File: config.mk
export PLATFORM = asap7
export DESIGN_NAME = perceptron_trainer_flat
export DESIGN_NICKNAME = d
export VERILOG_FILES = /design/src/rtl/perceptron_trainer_pkg.sv /design/src/rtl/perceptron_trainer_if.sv /design/src/rtl/perceptron_trainer_sample_mem.sv /design/src/rtl/perceptron_trainer.sv /design/src/flat_wrapper.sv
export SDC_FILE = /design/constraint.sdc
export NUM_CORES = 1
export LEC_CHECK = 0
export BUFFER_PORTS_ARGS = -buffer_cell BUFx4_ASAP7_75t_R
export CORE_MARGIN = 2
export CORE_UTILIZATION = 45
export CORNER = BC
export DETAILED_ROUTE_END_ITERATION = 10
export PLACE_DENSITY = 0.65
export SLEW_MARGIN = 20
export SYNTH_ARGS = -nofsm -noshare
export SYNTH_HDL_FRONTEND = slang
export SYNTH_SLANG_ARGS = --single-unit
export TNS_END_PERCENT = 100
File: constraint.sdc
# times in ps, capacitances in fF
create_clock -name clk -period 275 [get_ports clk]
set_clock_uncertainty 15 [all_clocks]
set_input_delay 41.25 -clock clk [delete_from_list [all_inputs] [get_ports clk]]
set_output_delay 41.25 -clock clk [all_outputs]
set_load 1 [all_outputs]
File: src/rtl/perceptron_trainer_pkg.sv
// Fixed-point types shared by the perceptron and its training sequencer.
// sfp is signed Q8.8; ONE is the label value for the positive class.
package perceptron_trainer_pkg;

  localparam int unsigned FracBits = 8;

  typedef logic signed [15:0] sfp;

  localparam sfp ONE = sfp'(1 << FracBits);

  function automatic logic sfp_eq(input sfp a, input sfp b);
    return a == b;
  endfunction

endpackage

File: src/rtl/perceptron_trainer_if.sv
// Trainer-to-perceptron bus: the trainer drives samples and the update strobe,
// the perceptron returns its combinational prediction.
interface perceptron_trainer_if #(
  parameter int unsigned input_units = 2
);
  import perceptron_trainer_pkg::*;

  logic perc_rst;
  sfp   values [input_units];
  sfp   expected;
  logic training;
  sfp   learning_rate;
  sfp   prediction;

  modport master (
    output perc_rst, values, expected, training, learning_rate,
    input  prediction
  );

  modport slave (
    input  perc_rst, values, expected, training, learning_rate,
    output prediction
  );

endinterface

File: src/rtl/perceptron_trainer_sample_mem.sv
// Labelled sample store: one synchronous write port, one asynchronous read port.
// Contents are deliberately not reset.
module perceptron_trainer_sample_mem
  import perceptron_trainer_pkg::*;
#(
  parameter int unsigned input_units = 2,
  parameter int unsigned depth       = 8,
  localparam int unsigned AddrW      = (depth > 1) ? $clog2(depth) : 1
) (
  input  logic             clk,
  input  logic             wr_en,
  input  logic [AddrW-1:0] wr_addr,
  input  sfp               wr_values [input_units],
  input  sfp               wr_label,
  input  logic [AddrW-1:0] rd_addr,
  output sfp               rd_values [input_units],
  output sfp               rd_label
);

  sfp feat_q  [depth][input_units];
  sfp label_q [depth];

  always_ff @(posedge clk) begin
    if (wr_en && (32'(wr_addr) < depth)) begin
      feat_q[wr_addr]  <= wr_values;
      label_q[wr_addr] <= wr_label;
    end
  end

  always_comb begin
    rd_values = feat_q[rd_addr];
    rd_label  = label_q[rd_addr];
  end

endmodule

File: src/rtl/perceptron_trainer.sv
// Training sequencer: clears the attached perceptron, presents every stored sample
// per epoch, strobes an update on mispredictions and stops on convergence or limit.
module perceptron_trainer
  import perceptron_trainer_pkg::*;
#(
  parameter int unsigned input_units = 2,
  parameter int unsigned depth       = 8,
  parameter int unsigned max_epochs  = 64,
  localparam int unsigned AddrW      = (depth > 1) ? $clog2(depth) : 1,
  localparam int unsigned CntW       = $clog2(depth + 1),
  localparam int unsigned EpW        = $clog2(max_epochs + 1)
) (
  input  logic                  clk,
  input  logic                  rst,
  input  logic                  load_en,
  input  logic [AddrW-1:0]      load_addr,
  input  sfp                    load_values [input_units],
  input  sfp                    load_expected,
  input  logic [CntW-1:0]       num_samples,
  input  logic                  start,
  input  sfp                    lr_in,
  perceptron_trainer_if.master  perc,
  output logic                  busy,
  output logic                  done,
  output logic                  converged,
  output logic [EpW-1:0]        epoch,
  output logic [CntW-1:0]       epoch_errors
);

  typedef enum logic [2:0] {
    StIdle, StClear, StPresent, StTrain, StEpochEnd, StDone
  } state_e;

  state_e           state_q, state_d;
  logic [AddrW-1:0] idx_q, idx_d;
  logic [CntW-1:0]  num_q, num_d;
  logic [CntW-1:0]  err_q, err_d;
  logic [CntW-1:0]  eerr_q, eerr_d;
  logic [EpW-1:0]   epoch_q, epoch_d;
  logic             mismatch_q, mismatch_d;
  logic             conv_q, conv_d;
  sfp               lr_q, lr_d;

  sfp   rd_values [input_units];
  sfp   rd_label;
  logic presenting;

  perceptron_trainer_sample_mem #(
    .input_units (input_units),
    .depth       (depth)
  ) u_sample_mem (
    .clk       (clk),
    .wr_en     (load_en && !busy),
    .wr_addr   (load_addr),
    .wr_values (load_values),
    .wr_label  (load_expected),
    .rd_addr   (idx_q),
    .rd_values (rd_values),
    .rd_label  (rd_label)
  );

  always_comb begin
    state_d    = state_q;
    idx_d      = idx_q;
    num_d      = num_q;
    err_d      = err_q;
    eerr_d     = eerr_q;
    epoch_d    = epoch_q;
    mismatch_d = mismatch_q;
    conv_d     = conv_q;
    lr_d       = lr_q;
    case (state_q)
      StIdle: begin
        if (start) begin
          state_d = StClear;
          num_d   = num_samples;
          lr_d    = lr_in;
          epoch_d = '0;
          idx_d   = '0;
          err_d   = '0;
          conv_d  = 1'b0;
        end
      end
      StClear: begin
        if (num_q == '0) begin
          state_d = StDone;
          conv_d  = 1'b1;
        end else begin
          state_d = StPresent;
        end
      end
      StPresent: begin
        mismatch_d = !sfp_eq(perc.prediction, rd_label);
        if (mismatch_d) err_d = err_q + CntW'(1);
        state_d = StTrain;
      end
      StTrain: begin
        idx_d = idx_q + AddrW'(1);
        if (CntW'(idx_q) == num_q - CntW'(1)) state_d = StEpochEnd;
        else                                  state_d = StPresent;
      end
      StEpochEnd: begin
        epoch_d = epoch_q + EpW'(1);
        eerr_d  = err_q;
        if (err_q == '0) begin
          state_d = StDone;
          conv_d  = 1'b1;
        end else if (epoch_d == EpW'(max_epochs)) begin
          state_d = StDone;
        end else begin
          err_d   = '0;
          idx_d   = '0;
          state_d = StPresent;
        end
      end
      StDone:  state_d = StIdle;
      default: state_d = StIdle;
    endcase
  end

  always_ff @(posedge clk or posedge rst) begin
    if (rst) begin
      state_q    <= StIdle;
      idx_q      <= '0;
      num_q      <= '0;
      err_q      <= '0;
      eerr_q     <= '0;
      epoch_q    <= '0;
      mismatch_q <= 1'b0;
      conv_q     <= 1'b0;
      lr_q       <= '0;
    end else begin
      state_q    <= state_d;
      idx_q      <= idx_d;
      num_q      <= num_d;
      err_q      <= err_d;
      eerr_q     <= eerr_d;
      epoch_q    <= epoch_d;
      mismatch_q <= mismatch_d;
      conv_q     <= conv_d;
      lr_q       <= lr_d;
    end
  end

  // Sample bus is zero outside PRESENT/TRAIN so a reset never exposes memory contents.
  always_comb begin
    presenting         = (state_q == StPresent) || (state_q == StTrain);
    perc.perc_rst      = (state_q == StClear);
    perc.training      = (state_q == StTrain) && mismatch_q;
    perc.expected      = presenting ? rd_label : '0;
    perc.learning_rate = lr_q;
    for (int unsigned i = 0; i < input_units; i++) begin
      perc.values[i] = presenting ? rd_values[i] : '0;
    end
    busy         = (state_q != StIdle);
    done         = (state_q == StDone);
    converged    = conv_q;
    epoch        = epoch_q;
    epoch_errors = eerr_q;
  end

endmodule
File: src/flat_wrapper.sv
// flat-port wrapper written by rule: the top's interface ports become plain ports
module perceptron_trainer_flat import perceptron_trainer_pkg::*;
#(
  parameter int unsigned input_units = 2,
  parameter int unsigned depth       = 8,
  parameter int unsigned max_epochs  = 64,
  localparam int unsigned AddrW      = (depth > 1) ? $clog2(depth) : 1,
  localparam int unsigned CntW       = $clog2(depth + 1),
  localparam int unsigned EpW        = $clog2(max_epochs + 1)
)
  (clk, rst, load_en, load_addr, load_values, load_expected, num_samples, start, lr_in, busy, done, converged, epoch, epoch_errors, perc_perc_rst, perc_values, perc_expected, perc_training, perc_learning_rate, perc_prediction);
  perceptron_trainer_if #(.input_units(input_units)) perc_i ();
  input  logic clk;
  input  logic rst;
  input  logic load_en;
  input  logic [AddrW-1:0] load_addr;
  input  sfp load_values[input_units];
  input  sfp load_expected;
  input  logic [CntW-1:0] num_samples;
  input  logic start;
  input  sfp lr_in;
  output logic busy;
  output logic done;
  output logic converged;
  output logic [EpW-1:0] epoch;
  output logic [CntW-1:0] epoch_errors;
  output wire logic [$bits(perc_i.perc_rst)-1:0] perc_perc_rst;
  output wire logic [$bits(perc_i.values)-1:0] perc_values;
  output wire logic [$bits(perc_i.expected)-1:0] perc_expected;
  output wire logic [$bits(perc_i.training)-1:0] perc_training;
  output wire logic [$bits(perc_i.learning_rate)-1:0] perc_learning_rate;
  input wire logic [$bits(perc_i.prediction)-1:0] perc_prediction;
  assign perc_perc_rst = perc_i.perc_rst;
  assign perc_values = {>>{perc_i.values}};
  assign perc_expected = perc_i.expected;
  assign perc_training = perc_i.training;
  assign perc_learning_rate = perc_i.learning_rate;
  assign perc_i.prediction = perc_prediction;
  perceptron_trainer #(.input_units(input_units), .depth(depth), .max_epochs(max_epochs)) u_core (.clk(clk), .rst(rst), .load_en(load_en), .load_addr(load_addr), .load_values(load_values), .load_expected(load_expected), .num_samples(num_samples), .start(start), .lr_in(lr_in), .perc(perc_i), .busy(busy), .done(done), .converged(converged), .epoch(epoch), .epoch_errors(epoch_errors));
endmodule
==> results of run 1 <==
per-layer routing:
metal,vias up,track usage
M1,8399,-
M2,11800,0.230
M3,1193,0.191
M4,156,0.0166
M5,0,0.0149
M6,0,0
M7,-,0
cells in the final DEF, fill, tap and decap left out, types with 48 or more instances in the layout:
cell,netlist,routed
NOR2x1,391,391
BUFx3,5,81
BUFx4,0,139
DFFHQNx1,384,384
OR3x1,92,92
INVx1,216,215
OA211x2,167,167
AND3x1,57,48
AO21x1,417,417
BUFx6f,2,58
BUFx2,161,190
NAND2x1,229,204
state kept, by name, summed over array words and instances, names as in the netlist:
name	count
u_core.perc.learning_rate	16
u_core.epoch	7
u_core.converged	1
u_core.epoch_errors	4
u_core.u_sample_mem.feat_q	256
u_core.err_q	4
u_core.state_q	3
u_core.num_q	4
u_core.u_sample_mem.label_q	128
u_core.idx_q	3
u_core.mismatch_q	1
kinds of logic after synthesis:
kind of cell,count (synthesis)
xor+xnor,10
other cells,1
flops,427
buf+inv,387
compound gates,666
simple gates,810
what timing repair did:
action / in CTS / in global routing
setup buffers: 30 / 19
hold buffers: 180 / 0
resized for setup: 161 / 68
pin swaps: 76 / 68
endpoints found under the hold margin: 447 / 0
endpoints found under the setup margin: 55 / 53
gates cloned: 16 / 18
worst max-delay path, delay by kind of cell, from the launching register on:
family / cells / cell delay [ps]
AOI/OAI and AO/OA: 1 / 27
and+or+nand+nor: 3 / 42
DFF: 1 / 46
buffers and inverters: 5 / 81
power by group:
part	total, mW	leakage [nW]	internal, mW	switching, mW
sequential	5.39	60.0	4.43	0.958
combinational	7.71	153	4.67	3.04
clock	1.68	8.45	0.849	0.826
total	14.8	222	9.96	4.82
stage by stage:
step | cells | total power, mW | setup WS, ps
6_report | 2982 | 14.8 | -64.1
5_1_grt | 2982 | 15.2 | -74.5
4_1_cts | 2947 | 14.4 | -61.7
3_5_place_dp | 2681 | 11.9 | -25.7
3_3_place_gp | 2681 | 11.8 | -23.4
2_1_floorplan | 2343 | 10.4 | -7.41
final timing paths:
path,startpoint,to,slack [ps],cells after the start
setup reg to reg,u_core.idx_q[1]$_DFFE_PP0P_,u_core.err_q[1]$_DFFE_PP0P_,-51,13
hold reg to reg,u_core.epoch[6]$_DFFE_PP0P_,u_core.epoch[6]$_DFFE_PP0P_,27,1
hold / removal,load_values[24],u_core.u_sample_mem.feat_q[4][24]$_DFFE_PP_,3,4
setup / recovery,u_core.idx_q[0]$_DFFE_PP0P_,perc_values[6],-64,9
max in group asynchronous,rst,u_core.idx_q[0]$_DFFE_PP0P_,200,5
min in group asynchronous,rst,u_core.perc.learning_rate[6]$_DFFE_PP0P_,11,5
cells in the mapped netlist, types with 2 or more instances:
| master | count | share of area |
|---|---|---|
| OA31x2 | 2 | 0.0015 |
| OAI21x1 | 17 | 0.0069 |
| XOR2x2 | 6 | 0.0033 |
| BUFx3 | 5 | 0.0015 |
| AO22x1 | 2 | 0.00091 |
| XNOR2x2 | 4 | 0.0022 |
| DFFHQNx1 | 384 | 0.39 |
| OR2x2 | 10 | 0.0030 |
| BUFx6f | 2 | 0.0010 |
| OR4x1 | 7 | 0.0025 |
| OA21x2 | 40 | 0.014 |
| AO32x1 | 2 | 0.00081 |
| AO21x1 | 417 | 0.13 |
| AOI21x1 | 5 | 0.0020 |
| NAND2x1 | 229 | 0.069 |
| AND3x1 | 57 | 0.017 |
| OA211x2 | 167 | 0.067 |
| AND2x2 | 20 | 0.0061 |
| NOR2x1 | 391 | 0.12 |
| AO33x2 | 12 | 0.0061 |
| INVx1 | 216 | 0.033 |
| DFFASRHQNx1 | 43 | 0.056 |
| OR3x1 | 92 | 0.028 |
| BUFx2 | 161 | 0.041 |
layout make-up:
type	count	area (um^2)
Clock buffer	37	8.41
Clock inverter	3	0.569
Fill cell	3252	280
Inverter	217	9.70
Multi-Input combinational cell	1486	140
Sequential cell	427	128
Tap cell	233	6.79
Tie cell	43	1.88
Timing Repair Buffer	533	57.9
Timing Repair inverter	3	0.262
==> impl_results.md, run 1 <==
- Compound-cell area share of the yosys netlist: 0.227
- Placed cell area: between 300 and 400 um^2
- # rows: 93
- Crit path largest cell delay: around 46 ps
- Yosys cell types: 34
- Vias in the first global route: ~19000
- M4 WL post-DR: approximately 650 um
- WL per Instance: approximately 2.4 um
- Clock-pin slew on the worst setup and hold paths: 17 ps
- Total grt overflow: 0
- Layout Utilization: 0.558
- Nets: 2825
- CTS sink cnt: between 400 and 500
- First-pass GRT wire length: around 11000 um
- Die W: roughly 29 um
- Max Slew Vio Count: 0
- Top sig layer: M5
- Core area: ~630 um^2
- Antenna cells: 0
- Global placer's final weighted congestion: around 0.56
- Clk Latency, worst-skew pair: approximately 73 ps
- Slew @ Worst Pin: approximately 110 ps
- CTS buffer count: 23
- I/O pins: around 170
- WS Path Type: reg2out
- DRT iter0 DRCs: 446
- Min Tclk post-route: 339 ps
- HPWL Detailed: 4440 um
- Slew headroom: 0.666
- CP max FO: 8
- CTS tree: built
- Bufs on Longest Clock Path: 3
- Ys Warns: 1
- Worst setup EP type: output port
- Post-Synthesis Cells: about 2300
- Final worst slack: -64.1 ps
- Fmax: slightly below 3 GHz
- Leak pwr: around 220 nW
- Critical-path cell list: BUFx6f -> BUFx12f -> BUFx12f -> BUFx24 -> NAND2x2 -> OA211x2 -> OR3x1 -> AND3x1 -> BUFx4f
- Fin area: 354 um^2
- Drt drc: 0
- Req. time, crit path: approximately 220 ps
- M2 wire length: slightly below 3000 um
- # setup viols final: 53
- Status: finished with violations
- RSZ-0062 raised after global routing: true
- Post-synthesis simple-gate area fraction: 0.246
- Cell repeated most along the worst path: BUFx12f
- Share of flip-flops with an asynchronous set or reset: 0.101
- Worst EP arrival: about 280 ps
- Area grow syn2layout: 22.5%
- Adder-cell area share of the yosys netlist: 0
- Main synth FF type: DFFHQNx1
- Syn avg cell area: 0.126 um^2
- Setup TNS: -2900 ps
- CP Launch Type: flop
- Main combinational cell family by area after synthesis: simple AND/OR/NAND/NOR gates
- DR vias: roughly 22000
- Post-DRT Antenna Nets: 0
- Fin crit share: 1.23
- Largest net degree at the start of global routing: slightly below 70
- Sequential cell area fraction in the yosys report: 0.444
- Total global-route track usage: 0.0935
- Total Wirelength: between 7000 and 8000 um
- Vias per std cell: 7.21
- Fraction of layout cells with a size suffix above 1: 0.318
- HP Class: in2reg
- Chip Height: ~29 um
- First-pass iteration count of the detailed router: 4
- Port bufs: 170
- Final hold vios: 0
- Power Dens Cells: around 42000 nW/um^2
- Xor-xnor portion of the synthesized cell area: 0.00555
- H-Tree Level Count: 1
- Peak supply drop: between 10 and 15 mV
- MaxCap Viol Count: 0
- Final hold slack: 2.98 ps
- Cell area after synthesis: 289 um^2
- Slowest-stage cell, CP: DFFASRHQNx1
- Failing checks: negative setup slack
- Synthesized flop and latch total: roughly 430
- WL M3: ~3400 um
- Die area: around 860 um^2
- CTS root buf: BUFx8
- Initial Utilization: 0.456
Note: power is estimated with default switching activity, not from simulation.
==> run 2, diff against run 1 <==
--- a/config.mk
+++ b/config.mk
@@ -5,12 +5,11 @@
 export SDC_FILE = /design/constraint.sdc
 export NUM_CORES = 1
 export LEC_CHECK = 0
-export BUFFER_PORTS_ARGS = -buffer_cell BUFx4_ASAP7_75t_R
-export CORE_MARGIN = 2
-export CORE_UTILIZATION = 45
+export CORE_UTILIZATION = 30
 export CORNER = BC
 export DETAILED_ROUTE_END_ITERATION = 10
-export PLACE_DENSITY = 0.65
+export DONT_BUFFER_PORTS = 1
+export PLACE_DENSITY = 0.46
 export SLEW_MARGIN = 20
 export SYNTH_ARGS = -nofsm -noshare
 export SYNTH_HDL_FRONTEND = slang
==> run 2 against run 1 <==
The flow still finishes with violations (negative setup slack). Non-clock buffer count rose by 66. Power rose by 0.74%. Hold slack improved by 3.0 ps. Global-route usage fell by 1.1 points. Flip-flop and latch count did not move. Register-to-register slack improved by 3 ps. Largest cell class unchanged.
==> impl_results.md, run 2 (synthesis results as in run 1) <==
- Failing checks: negative setup slack
- Worst EP arrival: 278 ps
- Critical-path cell list: BUFx6f -> BUFx12f -> BUFx12f -> BUFx12f -> NAND2x2 -> OA211x2 -> OR3x1 -> AND3x4
- Worst setup EP type: output port
- DR vias: ~22000
- M4 WL post-DR: roughly 680 um
- Slew headroom: 0.536
- Placed insts: 2575
- Die area: 1090 um^2
- Largest reg by FF count: u_core.u_sample_mem.feat_q
- Total global-route track usage: 0.0821
- HP Class: in2reg
- WL M3: between 3000 and 4000 um
- RSZ-0062 raised after global routing: true
- CTS root buf: BUFx8
- Finished Layout Cells: around 3100
- Vias per std cell: between 7 and 8
- R2R setup slack: -48 ps
- MaxCap Viol Count: 0
- First-pass GRT wire length: ~11000 um
- Min Tclk post-route: ~330 ps
- Vias in the first global route: about 20000
- Port bufs: 0
- Final Total Pwr: 14.9 mW
- Nets: 2892
- Cell repeated most along the worst path: BUFx12f
- Initial Utilization: 0.303
- Status: finished with violations
- Crit path largest cell delay: 55 ps
- CTS sink cnt: roughly 430
- Power Dens Cells: between 40000 and 50000 nW/um^2
- WS Path Type: reg2out
- Clk Latency, worst-skew pair: 74 ps
- First-pass iteration count of the detailed router: 4
- Core area: approximately 950 um^2
- Peak supply drop: between 9 and 10 mV
- Number of flip-flops in the largest register: between 200 and 300
- Slew @ Worst Pin: between 100 and 150 ps
- Chip Height: 33.0 um
- # rows: 114
- Fraction of layout cells with a size suffix above 1: 0.339
- Antenna cells: 0
- Drt drc: 0
- I/O pins: roughly 170
- Fmax: 2.99 GHz
- Slowest-stage cell, CP: DFFASRHQNx1
- Area grow syn2layout: 24.3%
- CTS tree: built
- CTS buffer count: 25
- DRT iter0 DRCs: approximately 360
- Commonest non-fill, non-tap cell in the layout: AO21x1
- Fin crit share: 1.22
- Layout Utilization: 0.377
- WL per Instance: ~2.5 um
- Commonest non-fill, non-tap cells in the layout: 417 x AO21x1, 396 x BUFx2, 388 x NOR2x1
- Global placer's final weighted congestion: approximately 0.56
- Post-DRT Antenna Nets: 0
- Max Slew Vio Count: 0
- H-Tree Level Count: 1
- Total Wirelength: 7720 um
- CP max FO: 7
- # setup viols final: 53
- HPWL Detailed: 4720 um
- Clock-pin slew on the worst setup and hold paths: 18 ps
- Req. time, crit path: between 200 and 250 ps
- Final worst slack: -59.2 ps
- Bufs on Longest Clock Path: 3
- CP Launch Type: flop
- Largest net degree at the start of global routing: roughly 50
- Leak pwr: 224 nW
- M2 wire length: about 3300 um
- Die W: between 30 and 40 um
- Total grt overflow: 0
- Final hold vios: 0
-- run 2: cell types whose count changed in the layout (fill, tap and decap cells not counted), sizes merged --
cell,change
BUF,+66
INV,+3
-- run 2: layout make-up --
type	count	area [um^2]
Fill cell	4569	595
Multi-Input combinational cell	1486	141
Sequential cell	427	128
Timing Repair Buffer	599	58.7
Clock buffer	37	10.5
Inverter	217	9.61
Tap cell	286	8.34
Tie cell	43	1.88
Clock inverter	7	0.889
Timing Repair inverter	2	0.190
-- run 2: worst paths after layout --
path / depth (start not counted) / end / from
worst max-delay path: 8 / perc_values[1] / u_core.idx_q[0]$_DFFE_PP0P_
worst min-delay path: 4 / u_core.u_sample_mem.label_q[6][11]$_DFFE_PP_ / load_expected[11]
worst max register to register: 13 / u_core.err_q[1]$_DFFE_PP0P_ / u_core.idx_q[0]$_DFFE_PP0P_
worst min register to register: 1 / u_core.epoch[6]$_DFFE_PP0P_ / u_core.epoch[6]$_DFFE_PP0P_
max in group asynchronous: 5 / u_core.idx_q[2]$_DFFE_PP0P_ / rst
min in group asynchronous: 5 / u_core.perc.learning_rate[8]$_DFFE_PP0P_ / rst
-- run 2: metrics by stage --
| step | hold slack (ps) | TNS, ps | area [um^2] | setup WS, ps |
|---|---|---|---|---|
| final | 6.01 | -2622 | 359 | -59.2 |
| after CTS | 0.909 | -2686 | 354 | -61.0 |
| after detailed placement | 26.1 | -479 | 300 | -41.3 |
| after global placement | 25.7 | -444 | 300 | -37.5 |
| after floorplan | 24.1 | -27.7 | 292 | -7.41 |
| after global routing | 1.15 | -3196 | 359 | -70.8 |
-- run 2: repair_timing --
action / 4_1_cts / 5_1_grt
hold buffers: 396 / 0
gates resized for setup: 176 / 74
setup endpoints to repair: 54 / 54
setup buffers: 37 / 30
pin swaps: 72 / 84
gates cloned: 25 / 7
endpoints found under the hold margin: 456 / 0
-- run 2: power breakdown --
group | switching, mW | total (mW) | internal [mW]
clock | 0.894 | 2.00 | 1.10
combinational | 3.02 | 7.51 | 4.48
sequential | 0.947 | 5.38 | 4.43
-- run 2: worst max-delay path, delay by kind of cell, from the launching register on --
family                 cells  cell delay, ps
AOI/OAI and AO/OA          1              25
buffers and inverters      4              63
DFF                        1              55
and+or+nand+nor            3              50
-- run 2: layer usage --
| layer | global-route usage | up-vias | share of wire |
|---|---|---|---|
| M7 | 0 | - | 0 |
| M6 | 0 | 0 | 0 |
| M5 | 0.0129 | 0 | 0.024 |
| M4 | 0.0231 | 136 | 0.088 |
| M3 | 0.162 | 1059 | 0.46 |
| M2 | 0.202 | 12200 | 0.43 |
| M1 | - | 8535 | - |
